`config.mk`:
```
export PLATFORM = ihp-sg13g2
export DESIGN_NAME = instruction_fetch
export DESIGN_NICKNAME = d
export VERILOG_FILES = /design/src/rtl/instruction_fetch.sv
export SDC_FILE = /design/constraint.sdc
export NUM_CORES = 1
export LEC_CHECK = 0
export ABC_AREA = 1
export BUFFER_PORTS_ARGS = -buffer_cell sg13g2_buf_2
export CAP_MARGIN = 10
export CELL_PAD_IN_SITES_DETAIL_PLACEMENT = 0
export CELL_PAD_IN_SITES_GLOBAL_PLACEMENT = 1
export CORE_MARGIN = 20
export CORE_UTILIZATION = 25
export CTS_CLUSTER_SIZE = 7
export DETAILED_ROUTE_END_ITERATION = 16
export GPL_ROUTABILITY_DRIVEN = 0
export GPL_TIMING_DRIVEN = 0
export PLACE_DENSITY_LB_ADDON = 0.3
export SYNTH_ARGS = -nofsm -noshare
export SYNTH_HDL_FRONTEND = slang
export SYNTH_SLANG_ARGS = --single-unit
```
`constraint.sdc`:
```
create_clock -name clk -period 1.5 [get_ports clk]
set_input_delay 0.075 -clock clk [delete_from_list [all_inputs] [get_ports clk]]
set_output_delay 0.075 -clock clk [all_outputs]
set_load 0.02 [all_outputs]
```
`src/rtl/instruction_fetch.sv`:
```
// Instruction fetch stage: owns the fetch PC, issues word addresses to a 1-cycle-latency memory and
// hands (inst, inst_pc) to decode through a 2-entry skid buffer with redirect squashing.
module instruction_fetch #(
    parameter int                ADDR_W   = 16,
    parameter logic [ADDR_W-1:0] RESET_PC = '0
) (
    input  logic              clk,
    input  logic              rst_n,
    input  logic              stall,
    input  logic              redirect,
    input  logic [ADDR_W-1:0] redirect_pc,
    output logic [ADDR_W-1:0] imem_a,
    input  logic [31:0]       imem_rd,
    output logic [31:0]       inst,
    output logic [ADDR_W-1:0] inst_pc,
    output logic              inst_valid
);

    // Handshake: decode takes the head word in any cycle where inst_valid=1 and stall=0;
    // the word stays on inst/inst_pc until that happens. A redirect drops everything buffered.

    localparam logic [ADDR_W-1:0] PC_ONE = {{(ADDR_W-1){1'b0}}, 1'b1};

    logic [ADDR_W-1:0] fetch_pc;
    logic [ADDR_W-1:0] inflight_pc;
    logic              inflight;
    logic [1:0]        count;
    logic [31:0]       tail_inst;
    logic [ADDR_W-1:0] tail_pc;

    logic              pop;
    logic              push;
    logic              issue;
    logic [2:0]        occupancy;
    logic [1:0]        remaining;

    assign inst_valid = (count != 2'd0);
    assign pop        = inst_valid & ~stall;
    assign push       = inflight & ~redirect;
    assign imem_a     = redirect ? redirect_pc : fetch_pc;
    assign remaining  = count - {1'b0, pop};

    // Slots the buffer will need once the in-flight word lands; only issue if one is still free.
    assign occupancy  = {1'b0, count} - {2'b00, pop} + {2'b00, inflight};
    assign issue      = redirect | (occupancy < 3'd2);

    always_ff @(posedge clk or negedge rst_n) begin
        if (!rst_n) begin
            fetch_pc    <= RESET_PC;
            inflight    <= 1'b0;
            inflight_pc <= '0;
            count       <= 2'd0;
            inst        <= 32'd0;
            inst_pc     <= '0;
            tail_inst   <= 32'd0;
            tail_pc     <= '0;
        end else begin
            if (issue) begin
                inflight    <= 1'b1;
                inflight_pc <= imem_a;
                fetch_pc    <= imem_a + PC_ONE;
            end else begin
                inflight    <= 1'b0;
            end

            if (redirect) begin
                count <= 2'd0;
            end else begin
                count <= remaining + {1'b0, push};
                if (pop) begin
                    inst    <= tail_inst;
                    inst_pc <= tail_pc;
                end
                // A push into an empty (or just-emptied) buffer lands directly in the head.
                if (push) begin
                    if (remaining == 2'd0) begin
                        inst    <= imem_rd;
                        inst_pc <= inflight_pc;
                    end else begin
                        tail_inst <= imem_rd;
                        tail_pc   <= inflight_pc;
                    end
                end
            end
        end
    end

endmodule

```
==> impl_results.md, run 1 <==
- Yosys reg bits: 131
- Via count: 5275
- RR Startpoint: fetch_pc[0]$_DFFE_PN0P_
- Pin count of the biggest net entering global routing: 17
- Via density: 5.67
- RR Endpoint: fetch_pc[15]$_DFFE_PN0P_
- Grt Metal2 use: 13.4%
- Syn_nets: 701
- Hold Path End: count[0]$_DFF_PN0_
- Die Width: 251 µm
- Pins Over Slew Limit: 0
- Core region area: 0.0438 mm²
- PortBufs: 115
- Top-count cell post-synth: dfrbpq_1
- Slew of the pin with the lowest slew margin: 0.271 ns
- Die height: 251 µm
- CTS tree: done
- Startpoint Class: register
- Pwr dens: 973 mW/mm²
- Max-cap violations: 0
- Synth area leaders: dfrbpq_1, o21ai_1, mux2_1
- Mean Syn Cell Area: 17.1 µm²
- Initial DRC count: 174
- Die area: 0.0630 mm²
- Critical Path End Type: register
- Synth Instances: 649
- Hold Path Cell Cnt: 4
- Min Tclk post-route: 1.45 ns
- Clk slew on worst S/H paths: 0.03 ns
- Crit path from: fetch_pc[0]$_DFFE_PN0P_
- Max-fanout violation count: 1
- GRT overflow: 0
- DR WL/cell: 29.5 µm
- Max_slew headroom: 89.2%
- Final wirelength: 27500 µm
- Root buffer cell: buf_8
- WP data required: 1.73 ns
- Post-Synthesis Cell Area: 0.0111 mm²
- CTS H-Tree Depth: 5
- Synth area leader: dfrbpq_1
- Share of the yosys chip area belonging to registers: 57.7%
- Synth top area share: 57.7%
- Outcome: finished, violations left
- Setup violations, final: 0
- Total power: 14.6 mW
- Most used routing layer: Metal2
- Worst-skew pair later-pin latency: 0.38 ns
- DR pass1 iterations: 4
- Failing checks: fanout limit
- Worst-path fanout max: 4
- N_diodes: 0
- Row count: 55
- Remaining DRCs: 0
- Hold crit path type: in2reg
- Final Cycle Share: 96.8%
- Worst Clk Skew: 0.0182 ns
- Layout net count: 981
- CTS Sinks: 131
- # Taps: 0
- Fin Hold WS: 0.0117 ns
- Initial Util: 25.4%
- Synth top cells by count: dfrbpq_1, o21ai_1, nand2_1
- First-pass GRT wire length: 40800 µm
- Netlist cell types: 23
- Yosys warns: 1
- Worst IR drop on VDD: 0.0174 V
- RSZ-0062 raised after global routing: true
- Metal3 Usage GRT: 10.2%
- Post-synth top flop: dfrbpq_1
- Final-report hold violation count: 0
- Metal4 GRT Util: 0%
- R2R depth: 11
- Synthesis-to-layout area growth: 35.1%
- IO Pins: 117
- Total CTS buffers: 49
- Reg-to-reg slack, setup: 0.05 ns
- Critical path arrival: 1.69 ns
- Antenna violations before repair: 0
- Gr usage total: 5.81%
- Hold_sp: stall
- CTS Buffer Depth: 3
- Number of global-route vias before repair: 5808
- Post-route ant nets: 0
- DP Wirelength: 20600 µm
- Layout cell share with drive strength beyond 1: 23.7%
- Critical path class: reg2reg
- Leak: 1900 nW
- Peak Freq: 689 MHz
-- per-stage QoR --
| stage | utilization (%) | instances | setup WS, ns | cell area [µm²] | TNS, ns |
|---|---|---|---|---|---|
| after floorplan | - | 649 | -0.0655 | 11100 | -0.189 |
| after CTS | 34.0 | 929 | -0.0768 | 14900 | -0.167 |
| final | 34.3 | 930 | 0.0479 | 15000 | 0 |
| after global routing | 34.3 | 930 | -0.0847 | 15000 | -0.299 |
| after global placement | 27.8 | 764 | -0.599 | 12200 | -96.21 |
| after detailed placement | 28.8 | 826 | -0.736 | 12600 | -42.93 |
-- how the worst max path moves through the flow --
stage | end | slack [ns] | cells after the start
floorplan | fetch_pc[14]$_DFFE_PN0P_ | -0.07 | 15
global placement | inst[8]$_DFFE_PN0N_ | -0.60 | 1
detailed placement | inst[29]$_DFFE_PN0N_ | -0.74 | 14
CTS | fetch_pc[15]$_DFFE_PN0P_ | -0.08 | 11
global route | fetch_pc[15]$_DFFE_PN0P_ | -0.08 | 11
finish | fetch_pc[15]$_DFFE_PN0P_ | 0.05 | 11
-- worst max-delay path, cell delays in order (launching register included) --
cell and delay (ns):
dfrbpq_2 0.19, nand2_2 0.05, nand2_2 0.05, nand2_2 0.06, nor3_2 0.10, nand4_1 0.17, nor3_2 0.12, nand3_1 0.15
nor3_2 0.15, nand3_1 0.14, nand2_1 0.06, nand3_1 0.08
-- routing by layer --
layer	wire length, µm	vias to the layer above
Metal5	0	-
Metal4	252	0
Metal3	13200	51
Metal2	14000	2418
Metal1	-	2806
-- report_power, final --
group	switching, mW	internal (mW)	total (mW)
Sequential	0.427	6.69	7.11
Clock	1.30	3.16	4.46
Combinational	1.70	1.35	3.05
Total	3.43	11.2	14.6
-- cell usage in the layout, fill, tap and decap left out, drive strengths merged --
master       instances
a22oi                1
mux2                48
nand2b              16
dlygate4sd3         32
nand3b               2
o21ai              126
a21o                 2
nor2b                3
dfrbpq             131
nor3                 4
inv                 84
xnor2                2
nand3               57
a21oi               12
buf                290
nand2               96
nor2                21
xor2                 1
nand4                2
-- logic make-up after synthesis --
family / synth area share, %
DFF: 57.7
and+or+nand+nor: 14.9
xor gates and xnor gates: 0.391
muxes: 7.83
buffers and inverters: 7.66
AOI/OAI and AO/OA: 11.6
-- sequential cells by signal, summed over array words and instances, names as in the netlist --
signal and flops:
inst_pc 16, tail_inst 32, fetch_pc 16, inst 32, inflight 1, count 2, tail_pc 16, inflight_pc 16
-- cell type report --
type | count | area [µm²]
fillers | 2851 | 28800
flip-flops and latches | 131 | 6420
multi-input cells | 393 | 3900
repair buffers | 230 | 2320
clock buffers | 49 | 1500
inverters | 81 | 457
plain buffers | 43 | 419
clock inverters | 3 | 16.3
-- repair_timing --
item                       4_1_cts  5_1_grt
gates resized for setup         24       36
pin swaps                       11       10
setup endpoints to repair       96       90
gates cloned                     0        0
setup buffers                   20        6
hold buffers                    32        0
hold endpoints to repair        41        0
Power figures use the tool's default switching activity.
==> run 2, diff against run 1 <==
==> constraint.sdc (replaced) <==
create_clock -name clk -period 1.85 [get_ports clk]
set_input_delay 0.0925 -clock clk [delete_from_list [all_inputs] [get_ports clk]]
set_output_delay 0.0925 -clock clk [all_outputs]
set_load 0.02 [all_outputs]
==> impl_results.md, run 2 (synthesis gave the netlist of run 1 again) <==
- Via density: 5.68 (+0.17%)
- Setup TNS: 0 ns (unchanged)
- Hold Path Cell Cnt: 5 (+1)
- Biggest regs: inst: 32 flops, tail_inst: 32 flops
- RR Startpoint: fetch_pc[0]$_DFFE_PN0P_
- Grt Metal2 use: 13.3% (-0.11 points)
- Setup violations, final: 0 (unchanged)
- Total CTS buffers: 49 (unchanged)
- Peak Freq: 595 MHz (-14%)
- Remaining DRCs: 0 (unchanged)
- DR pass1 iterations: 4 (unchanged)
- GRT overflow: 0 (unchanged)
- Final-report hold violation count: 0 (unchanged)
- RSZ-0062 raised after global routing: false
- Startpoint Class: register
- Worst-path fanout max: 5 (+1)
- R2R depth: 11 (unchanged)
- Reg-to-reg slack, setup: 0.17 ns (+0.12 ns)
- Outcome: finished, violations left
- # Taps: 0 (unchanged)
- Number of global-route vias before repair: 5775 (-0.57%)
- CTS tree: done
- CTS H-Tree Depth: 5 (unchanged)
- Core region area: 0.0438 mm² (unchanged)
- CTS Sinks: 131 (unchanged)
- WP data required: 2.10 ns (+0.37 ns)
- Slowest stage delay, CP: 0.20 ns (about the same)
- Crit-path leading delay family: simple AND/OR/NAND/NOR gates
- Slew of the pin with the lowest slew margin: 0.277 ns (+0.00633 ns)
- Max-fanout violation count: 1 (unchanged)
- Worst-skew pair later-pin latency: 0.37 ns (about the same)
- Hold_sp: redirect_pc[13]
- DR WL/cell: 29.8 µm (+0.97%)
- Critical path class: reg2reg
- Fin cells: 923 (-0.75%)
- Critical-path top delay cell: nand3_1
- Metal4 GRT Util: 0% (unchanged)
- Worst IR drop on VDD: 0.00913 V (-48%)
- DP Wirelength: 20600 µm (-0.37%)
- Layout cell share with drive strength beyond 1: 19.8% (-3.8 points)
- Placed insts: 826 (unchanged)
- Antenna violations before repair: 0 (unchanged)
- Die area: 0.0630 mm² (unchanged)
- Hold crit path type: in2reg
- Critical Path End Type: register
- Worst Clk Skew: 0.00503 ns (-0.0132 ns)
- Max_slew headroom: 88.9% (-0.25 points)
- IO Pins: 117 (unchanged)
- Die height: 251 µm (unchanged)
- Final wirelength: 27500 µm (+0.21%)
- Gr usage total: 5.87% (+0.052 points)
- Crit path cell chain: nand2_2 > nand2_2 > nand2_2 > nor3_2 > nand4_1 > nor3_2 > nand3_1 > nor3_2 > nand3_1 > nand3_1 > nand2_1
- Metal3 Usage GRT: 10.5% (+0.27 points)
- CTS Buffer Depth: 3 (unchanged)
- Layout net count: 974 (-0.71%)
- Final Cycle Share: 90.8% (-6.0 points)
- Synthesis-to-layout area growth: 33.1%
- Failing checks: fanout limit
- Initial Util: 25.4% (unchanged)
- Pin count of the biggest net entering global routing: 17 (unchanged)
- Commonest non-fill, non-tap cells in the layout: dfrbpq_1, o21ai_1, buf_2
- Root buffer cell: buf_8
- Max-cap violations: 0 (unchanged)
- Die Width: 251 µm (unchanged)
- Via count: 5244 (-0.59%)
- Row count: 55 (unchanged)
- Hold Path End: fetch_pc[13]$_DFFE_PN0P_
- Most used routing layer: Metal2
- First-pass GRT wire length: 41200 µm (+1.0%)
- Most common cell after layout, fill and taps aside: dfrbpq_1
- Pwr dens: 796 mW/mm² (-18%)
- CP bufs+invs: 0 (unchanged)
- Post-route ant nets: 0 (unchanged)
- Initial DRC count: 175 (+0.57%)
- Min Tclk post-route: 1.68 ns (+0.228 ns)
- Clk slew on worst S/H paths: 0.03 ns (about the same)
- Critical path arrival: 1.93 ns (+0.24 ns)
- RR Endpoint: fetch_pc[14]$_DFFE_PN0P_
- PortBufs: 115 (unchanged)
- N_diodes: 0 (unchanged)
- Pins Over Slew Limit: 0 (unchanged)
- Leak: 1910 nW (+0.52%)
[run 2: cell types whose count changed in the layout (fill, tap and decap cells not counted), sizes merged]
| cell | delta |
|---|---|
| buf | -9 |
| dlygate4sd3 | +2 |
[run 2: through the flow]
stage	hold slack (ns)	power (mW)	util [%]	setup WS, ns	area (µm²)
CTS	0.0353	11.9	33.6	0.0616	14700
finish	0.0596	11.8	33.8	0.170	14800
global route	0.0420	12.4	33.8	0.00266	14800
detailed placement	0.281	8.14	28.8	-0.492	12600
global placement	0.277	8.04	27.8	-0.296	12200
floorplan	0.190	7.13	-	0.266	11100
[run 2: worst max-delay path by stage]
stage / cells past startpoint / start / to / slack (ns)
detailed placement: 14 / redirect / inst[20]$_DFFE_PN0N_ / -0.49
global route: 13 / count[1]$_DFF_PN0_ / fetch_pc[6]$_DFFE_PN0P_ / 0.003
global placement: 1 / rst_n / inst[6]$_DFFE_PN0N_ / -0.30
CTS: 11 / inflight$_DFF_PN0_ / inst[20]$_DFFE_PN0N_ / 0.06
floorplan: 15 / redirect / fetch_pc[14]$_DFFE_PN0P_ / 0.27
finish: 11 / fetch_pc[0]$_DFFE_PN0P_ / fetch_pc[14]$_DFFE_PN0P_ / 0.17
[run 2: where the power goes]
part | internal (mW) | switching (mW)
Clock | 2.56 | 1.09
Sequential | 5.42 | 0.337
Combinational | 1.02 | 1.36
[run 2: layout make-up]
| cell class | instances | area, µm² |
|---|---|---|
| Fill cell | 2862 | 29000 |
| Buffer | 44 | 401 |
| Multi-Input combinational cell | 393 | 3860 |
| Sequential cell | 131 | 6420 |
| Clock inverter | 3 | 16.3 |
| Inverter | 81 | 454 |
| Clock buffer | 49 | 1500 |
| Timing Repair Buffer | 222 | 2150 |
[run 2: layer usage]
layer | routed length, µm | up-vias
Metal1 | - | 2776
Metal5 | 59 | -
Metal4 | 89 | 9
Metal3 | 13300 | 31
Metal2 | 14000 | 2428
[run 2: timing repair]
action | 4_1_cts | 5_1_grt
hold endpoints to repair | 33 | 0
setup buffers | 1 | 10
hold buffers | 34 | 0
setup endpoints to repair | 19 | 40
gates resized for setup | 3 | 8
pin swaps | 1 | 6
[run 2: worst min-delay path: stages]
cell and delay [ns]:
buf_2 0.06, a21oi_1 0.10, nand2_1 0.06, nand3_1 0.04, o21ai_1 0.04
